File: src/rtl/sha3_pkg.sv
// Shared constants and types for the SHA-3 absorb-side padding logic.
package sha3_pkg;

  localparam int         STATE_SIZE = 1600;
  localparam int         Z_WIDTH    = 64;
  localparam logic [7:0] END_PAD    = 8'h80;

  typedef enum logic {
    COLLECT = 1'b0,
    EMIT    = 1'b1
  } pad_state_t;

  // Number of valid bytes in a final word; anything above 8 means a full word.
  function automatic logic [3:0] clamp_bytes(input logic [3:0] n);
    return (n > 4'd8) ? 4'd8 : n;
  endfunction

endpackage

File: src/rtl/sha3_pad_word.sv
// Masks the final message word to its valid bytes and drops the domain pad
// byte into the first free byte position. Byte 0 is the most significant byte.
// A full word (n=8) gets no pad byte here; the block level places it.
module sha3_pad_word
  import sha3_pkg::*;
(
  input  logic [Z_WIDTH-1:0] word_in,
  input  logic [3:0]         num_bytes,
  input  logic [7:0]         pad_byte,
  output logic [Z_WIDTH-1:0] word_out
);

  logic [3:0] n_eff;

  // Keep bytes below n, put the pad byte at byte n, zero the rest.
  always_comb begin
    n_eff    = clamp_bytes(num_bytes);
    word_out = '0;
    for (int j = 0; j < 8; j++) begin
      if (4'(j) < n_eff) begin
        word_out[Z_WIDTH-1-8*j -: 8] = word_in[Z_WIDTH-1-8*j -: 8];
      end else if (4'(j) == n_eff) begin
        word_out[Z_WIDTH-1-8*j -: 8] = pad_byte;
      end
    end
  end

endmodule

File: src/rtl/sha3_padding_unit.sv
// Collects 64-bit message words into one rate block, applies pad10*1 with the
// domain byte and hands each block to the permutation with a one-cycle pulse.
//
// Handshakes:
//   input side : a word transfers on a CE cycle where DATA_VALID and
//                DATA_READY are both high; the source holds the word otherwise.
//   output side: VALID_MESSAGE_FROM_PADDING is a single-cycle pulse; OUT is
//                registered and stays stable while the block waits. A block is
//                only released once the permutation has been seen busy since
//                the previous hand-off and is currently idle.
module sha3_padding_unit
  import sha3_pkg::*;
#(
  parameter int         R_BLOCK_SIZE = 1152,
  parameter logic [7:0] DOMAIN_PAD   = 8'h06
) (
  input  logic                    CLK,
  input  logic                    A_RST_N,
  input  logic                    CE,
  input  logic [Z_WIDTH-1:0]      DATA_IN,
  input  logic                    DATA_VALID,
  input  logic                    LAST_WORD,
  input  logic [3:0]              LAST_NUM_BYTES,
  output logic                    DATA_READY,
  input  logic                    PERMUTATION_PROCESSING,
  output logic [R_BLOCK_SIZE-1:0] OUT,
  output logic                    VALID_MESSAGE_FROM_PADDING,
  output logic                    LAST_MESSAGE_FROM_PADDING,
  output pad_state_t              dbg_state
);

  localparam int W  = R_BLOCK_SIZE / Z_WIDTH;
  localparam int CW = $clog2(W);

  pad_state_t              state_q, state_d;
  logic [CW-1:0]           cnt_q, cnt_d;
  logic [R_BLOCK_SIZE-1:0] out_q, out_d;
  logic                    last_q, last_d;
  logic                    extra_q, extra_d;
  logic                    busy_seen_q, busy_seen_d;

  logic                    accept;
  logic                    pulse;
  logic                    cnt_full;
  logic [3:0]              n_eff;
  logic [Z_WIDTH-1:0]      pad_word;
  logic [Z_WIDTH-1:0]      cur_word;
  logic                    wr_next;
  logic                    set_end;

  sha3_pad_word u_pad_word (
    .word_in   (DATA_IN),
    .num_bytes (LAST_NUM_BYTES),
    .pad_byte  (DOMAIN_PAD),
    .word_out  (pad_word)
  );

  assign accept    = CE && DATA_VALID && (state_q == COLLECT);
  assign pulse     = CE && (state_q == EMIT) && busy_seen_q && !PERMUTATION_PROCESSING;
  assign cnt_full  = (cnt_q == CW'(W - 1));
  assign n_eff     = clamp_bytes(LAST_NUM_BYTES);
  assign cur_word  = LAST_WORD ? pad_word : DATA_IN;

  assign DATA_READY                 = (state_q == COLLECT);
  assign VALID_MESSAGE_FROM_PADDING = pulse;
  assign LAST_MESSAGE_FROM_PADDING  = pulse && last_q;
  assign OUT                        = out_q;
  assign dbg_state                  = state_q;

  // Next-state logic: word collection, padding, block release and busy tracking.
  always_comb begin
    state_d     = state_q;
    cnt_d       = cnt_q;
    out_d       = out_q;
    last_d      = last_q;
    extra_d     = extra_q;
    busy_seen_d = busy_seen_q;
    wr_next     = 1'b0;
    set_end     = 1'b0;

    if (accept) begin
      // Per-word write enable: only slot cnt takes the incoming word.
      for (int s = 0; s < W; s++) begin
        if (CW'(s) == cnt_q) begin
          out_d[R_BLOCK_SIZE-1-Z_WIDTH*s -: Z_WIDTH] = cur_word;
        end
      end

      if (!LAST_WORD) begin
        if (cnt_full) begin
          state_d = EMIT;
          last_d  = 1'b0;
        end else begin
          cnt_d = cnt_q + 1'b1;
        end
      end else begin
        state_d = EMIT;
        if ((n_eff == 4'd8) && cnt_full) begin
          // Block is full of message bytes; padding goes into an extra block.
          last_d  = 1'b0;
          extra_d = 1'b1;
        end else begin
          last_d  = 1'b1;
          set_end = 1'b1;
          // A full final word pushes the pad byte to the start of the next slot.
          wr_next = (n_eff == 4'd8);
        end
      end

      for (int s = 1; s < W; s++) begin
        if (wr_next && (CW'(s - 1) == cnt_q)) begin
          out_d[R_BLOCK_SIZE-1-Z_WIDTH*s -: Z_WIDTH] = {DOMAIN_PAD, {(Z_WIDTH-8){1'b0}}};
        end
      end

      if (set_end) begin
        out_d[7:0] = out_d[7:0] | END_PAD;
      end
    end

    if (pulse) begin
      busy_seen_d = 1'b0;
      if (extra_q) begin
        out_d                       = '0;
        out_d[R_BLOCK_SIZE-1 -: 8]  = DOMAIN_PAD;
        out_d[7:0]                  = END_PAD;
        last_d                      = 1'b1;
        extra_d                     = 1'b0;
      end else begin
        out_d   = '0;
        cnt_d   = '0;
        last_d  = 1'b0;
        state_d = COLLECT;
      end
    end

    if (CE && PERMUTATION_PROCESSING) begin
      busy_seen_d = 1'b1;
    end
  end

  // State registers with asynchronous active-low reset.
  always_ff @(posedge CLK or negedge A_RST_N) begin
    if (!A_RST_N) begin
      state_q     <= COLLECT;
      cnt_q       <= '0;
      out_q       <= '0;
      last_q      <= 1'b0;
      extra_q     <= 1'b0;
      busy_seen_q <= 1'b1;
    end else begin
      state_q     <= state_d;
      cnt_q       <= cnt_d;
      out_q       <= out_d;
      last_q      <= last_d;
      extra_q     <= extra_d;
      busy_seen_q <= busy_seen_d;
    end
  end

endmodule
File: config.mk
export PLATFORM = asap7
export DESIGN_NAME = sha3_padding_unit
export DESIGN_NICKNAME = d
export VERILOG_FILES = /design/src/rtl/sha3_pkg.sv /design/src/rtl/sha3_pad_word.sv /design/src/rtl/sha3_padding_unit.sv
export SDC_FILE = /design/constraint.sdc
export NUM_CORES = 2
export LEC_CHECK = 0
export BUFFER_PORTS_ARGS = -buffer_cell BUFx2_ASAP7_75t_R
export CORE_MARGIN = 1
export CORE_UTILIZATION = 30
export CORNER = WC
export CTS_BUF_LIST = BUFx16f_ASAP7_75t_R
export DETAILED_ROUTE_END_ITERATION = 12
export GPL_TIMING_DRIVEN = 0
export PLACE_DENSITY = 0.47
export SLEW_MARGIN = 20
export SYNTH_ARGS = -nofsm -noshare
export SYNTH_HDL_FRONTEND = slang
export SYNTH_HIERARCHICAL = 1
export SYNTH_MINIMUM_KEEP_SIZE = 0
export SYNTH_SLANG_ARGS = --single-unit
File: constraint.sdc
# times in ps, capacitances in fF
create_clock -name CLK -period 762 [get_ports CLK]
set_clock_uncertainty 15 [all_clocks]
set_input_delay 114.3 -clock CLK [delete_from_list [all_inputs] [get_ports CLK]]
set_output_delay 114.3 -clock CLK [all_outputs]
set_load 2 [all_outputs]
==> flow_metrics.env <==
export IMPL_status="completed"
export IMPL_max_freq_mhz=1360
export IMPL_yosys_register_bits=1161
export IMPL_yosysWarnings=33
export IMPL_cp_end_kind="primary output"
export IMPL_netlist_area_um2=788
export IMPL_whs_ps=28.4
export IMPL_root_buffer="BUFx16f"
export IMPL_ys_types=40
export IMPL_synth_adder_area_share_pct=0
export IMPL_clock_latency_ps=133
export IMPL_synth_ff_type="DFFASRHQNx1"
export IMPL_grt_pass1_wl_mm=42.0
export IMPL_clk_pin_slew_worst_paths_ps=23
export IMPL_p_total_uw=6500
export IMPL_design_core_area_um2=2610
export IMPL_fp_dieH_um=53.2
export IMPL_peakVddDrop_v=0.00254
export IMPL_start_util_pct=30.2
export IMPL_min_from="PERMUTATION_PROCESSING"
export IMPL_fin_crit_ps=733
export IMPL_crit_chain="BUFx4f, OR4x2, INVx2, BUFx6f, BUFx3, AND2x2, BUFx2"
export IMPL_synth_compound_area_share_pct=20.9
export IMPL_dr_pass1_iters=4
export IMPL_placed_area_um2=959
export IMPL_drc=0
export IMPL_tightestPinTransition_ps=255
export IMPL_fin_nets=7691
export IMPL_numPortBuffers=1227
export IMPL_p_per_area_nw_per_um2=6570
export IMPL_relSlewSlack_pct=20.2
export IMPL_slew_viol_final=0
export IMPL_wl_mm=31.6
export IMPL_clockBufferDepth=3
export IMPL_drv_cap=0
export IMPL_vias=62900
export IMPL_leakage_uw=10.5
export IMPL_cp_max_fo=19
export IMPL_period_share_pct=96.2
export IMPL_crit_type="reg2out"
export IMPL_io_pin_count=1230
export IMPL_r2r_start="dbg_state"
export IMPL_ant_nets=0
export IMPL_cts_buffers=74
export IMPL_grt_use_total_pct=12.8
export IMPL_fin_tns_setup_ps=0
export IMPL_syn_inst=5041
export IMPL_dieArea_um2=2830
export IMPL_crit_path_start="dbg_state"
export IMPL_fin_ws_ps=29.1
export IMPL_cp_start_kind="register"
export IMPL_routedWlPerCell_um=3.83
export IMPL_required_ps=633
export IMPL_critPathMaxStageDelay_ps=98
export IMPL_first_iter_violations=1515
export IMPL_cts_tree="built"
export IMPL_hpwlAfterDp_mm=24.3
export IMPL_die_width_um=53.2
export IMPL_worst_path_max_delay_cell="DFFASRHQNx1"
export IMPL_areaGrowthSynthToFinish_pct=25.7
export IMPL_setup_viol=0
export IMPL_synth_xor_area_share_pct=0.0204
export IMPL_ys_seq_area_share_pct=55.9
export IMPL_async_reset_ff_share_pct=100
export IMPL_place_ws_ps=76.0
export IMPL_cts_sinks=1161
export IMPL_grt_max_degree=58
export IMPL_hold_viol_final=0
export IMPL_avgSynthCellArea_um2=0.156
export IMPL_placementRows=189
export IMPL_hp_class="in2reg"
export IMPL_finalInstanceArea_um2=990
export IMPL_diodes=0
export IMPL_grt_ovfl_total=0
export IMPL_avgViaCountPerCell=7.63
export IMPL_place_congestion=0.596
export IMPL_grt_pass1_vias=52800
export IMPL_arrival_ps=604
export IMPL_synth_comb_area_leader="compound AO/OA/AOI/OAI gates"
export IMPL_synthSimpleGateAreaFrac_pct=10.9
export IMPL_cts_max_level=3
export IMPL_drive_above_1_share_pct=26.0
export IMPL_rsz0062_at_grt="no"
==> worst max-delay path: cells and delay by family, from the launching register on <==
family        cells  cell delay, ps
simple gates      2             130
buf+inv           5             233
flops             1              98
==> cells in the final DEF (no fill, tap or decap), drive strengths merged <==
cell and n:
TIELO 48, TIEHI 1177, OA21 27, BUF 1785, OAI22 565, OR4 7
OR5 3, AND2 88, AO21 147, CKINVDC 4, NOR3 1, AND5 2
AO221 11, OR3 645, OR2 5, NAND2 146, INV 1224, NAND3 1
AND3 45, AOI21 11, DFFASRHQN 1161, AND4 15, XNOR2 1, NOR2 12
AO22 16, OA211 22, AOI22 1, OAI21 506
==> what timing repair did <==
item | 4_1_cts | 5_1_grt
setup endpoints to repair | 2 | 0
setup buffers | 0 | 0
hold buffers | 5 | 0
hold endpoints to repair | 42 | 0
==> synth_stat cells, types with 8 or more instances <==
cell type,count,area (µm²)
INVx1,1165,51.0
DFFASRHQNx1,1161,440
OR3x1,645,56.4
OAI22x1,565,82.4
OAI21x1,506,59.0
BUFx2,169,12.3
NAND2x1,146,12.8
AO21x1,142,12.4
BUFx3,129,11.3
AND2x2,86,7.52
BUFx6f,86,12.5
AND3x1,45,3.94
OA21x2,27,2.76
BUFx12f,25,6.56
OA211x2,22,2.57
BUFx4f,20,2.33
AND4x1,14,1.43
AO221x1,11,1.60
AOI21x1,11,1.28
NOR2x1,10,0.875
AO22x1,8,1.05
AO22x2,8,1.17
==> layer usage <==
layer	track usage, %	share of wire, %	routed length, µm	vias up
M1	-	-	-	20200
M2	30.5	39	12200	37300
M3	25.0	47	14800	4671
M4	5.51	12	3780	816
M5	2.14	2.6	830	8
M6	0.0909	0.073	23	2
M7	0	0	0	-
==> cells by family after synthesis <==
logic type | Yosys count
AOI/OAI and AO/OA | 1306
xor gates and xnor gates | 1
buffers and inverters | 1601
DFF | 1161
other | 2
and+or+nand+nor | 970
==> flip-flops by register name (all words and copies together) (netlist names) <==
register and count:
dbg_state 1, last_q 1, extra_q 1, OUT 1152, cnt_q 5, busy_seen_q 1
==> path summary, 6_finish.rpt <==
kind	depth (start not counted)	to	slack, ps
max	7	LAST_MESSAGE_FROM_PADDING	29
min	3	busy_seen_q	28
max reg2reg	7	OUT[632]	141
min reg2reg	1	OUT[1049]	66
max in group asynchronous	9	OUT[363]	248
min in group asynchronous	4	OUT[778]	42
==> stage by stage <==
stage               cells  util [%]
finish               8245      37.9
global route         8245      37.9
CTS                  8237      37.9
detailed placement   8098      36.7
global placement     8060      36.3
floorplan            6264         -
==> area by class of cell <==
class	count	area, µm²
tie cells	1225	53.6
clock buffers	75	24.1
multi-input cells	2277	251
repair buffers	1278	103
inverters	1168	51.1
flip-flops and latches	1161	440
clock inverters	60	5.29
well taps	569	16.6
fillers	13300	1620
plain buffers	432	45.5
==> report_power, final <==
group	total [µW]	internal, µW	switching [µW]
logic	2710	1110	1600
clock network	1110	553	556
registers	2680	2200	475
Power figures use the tool's default switching activity.
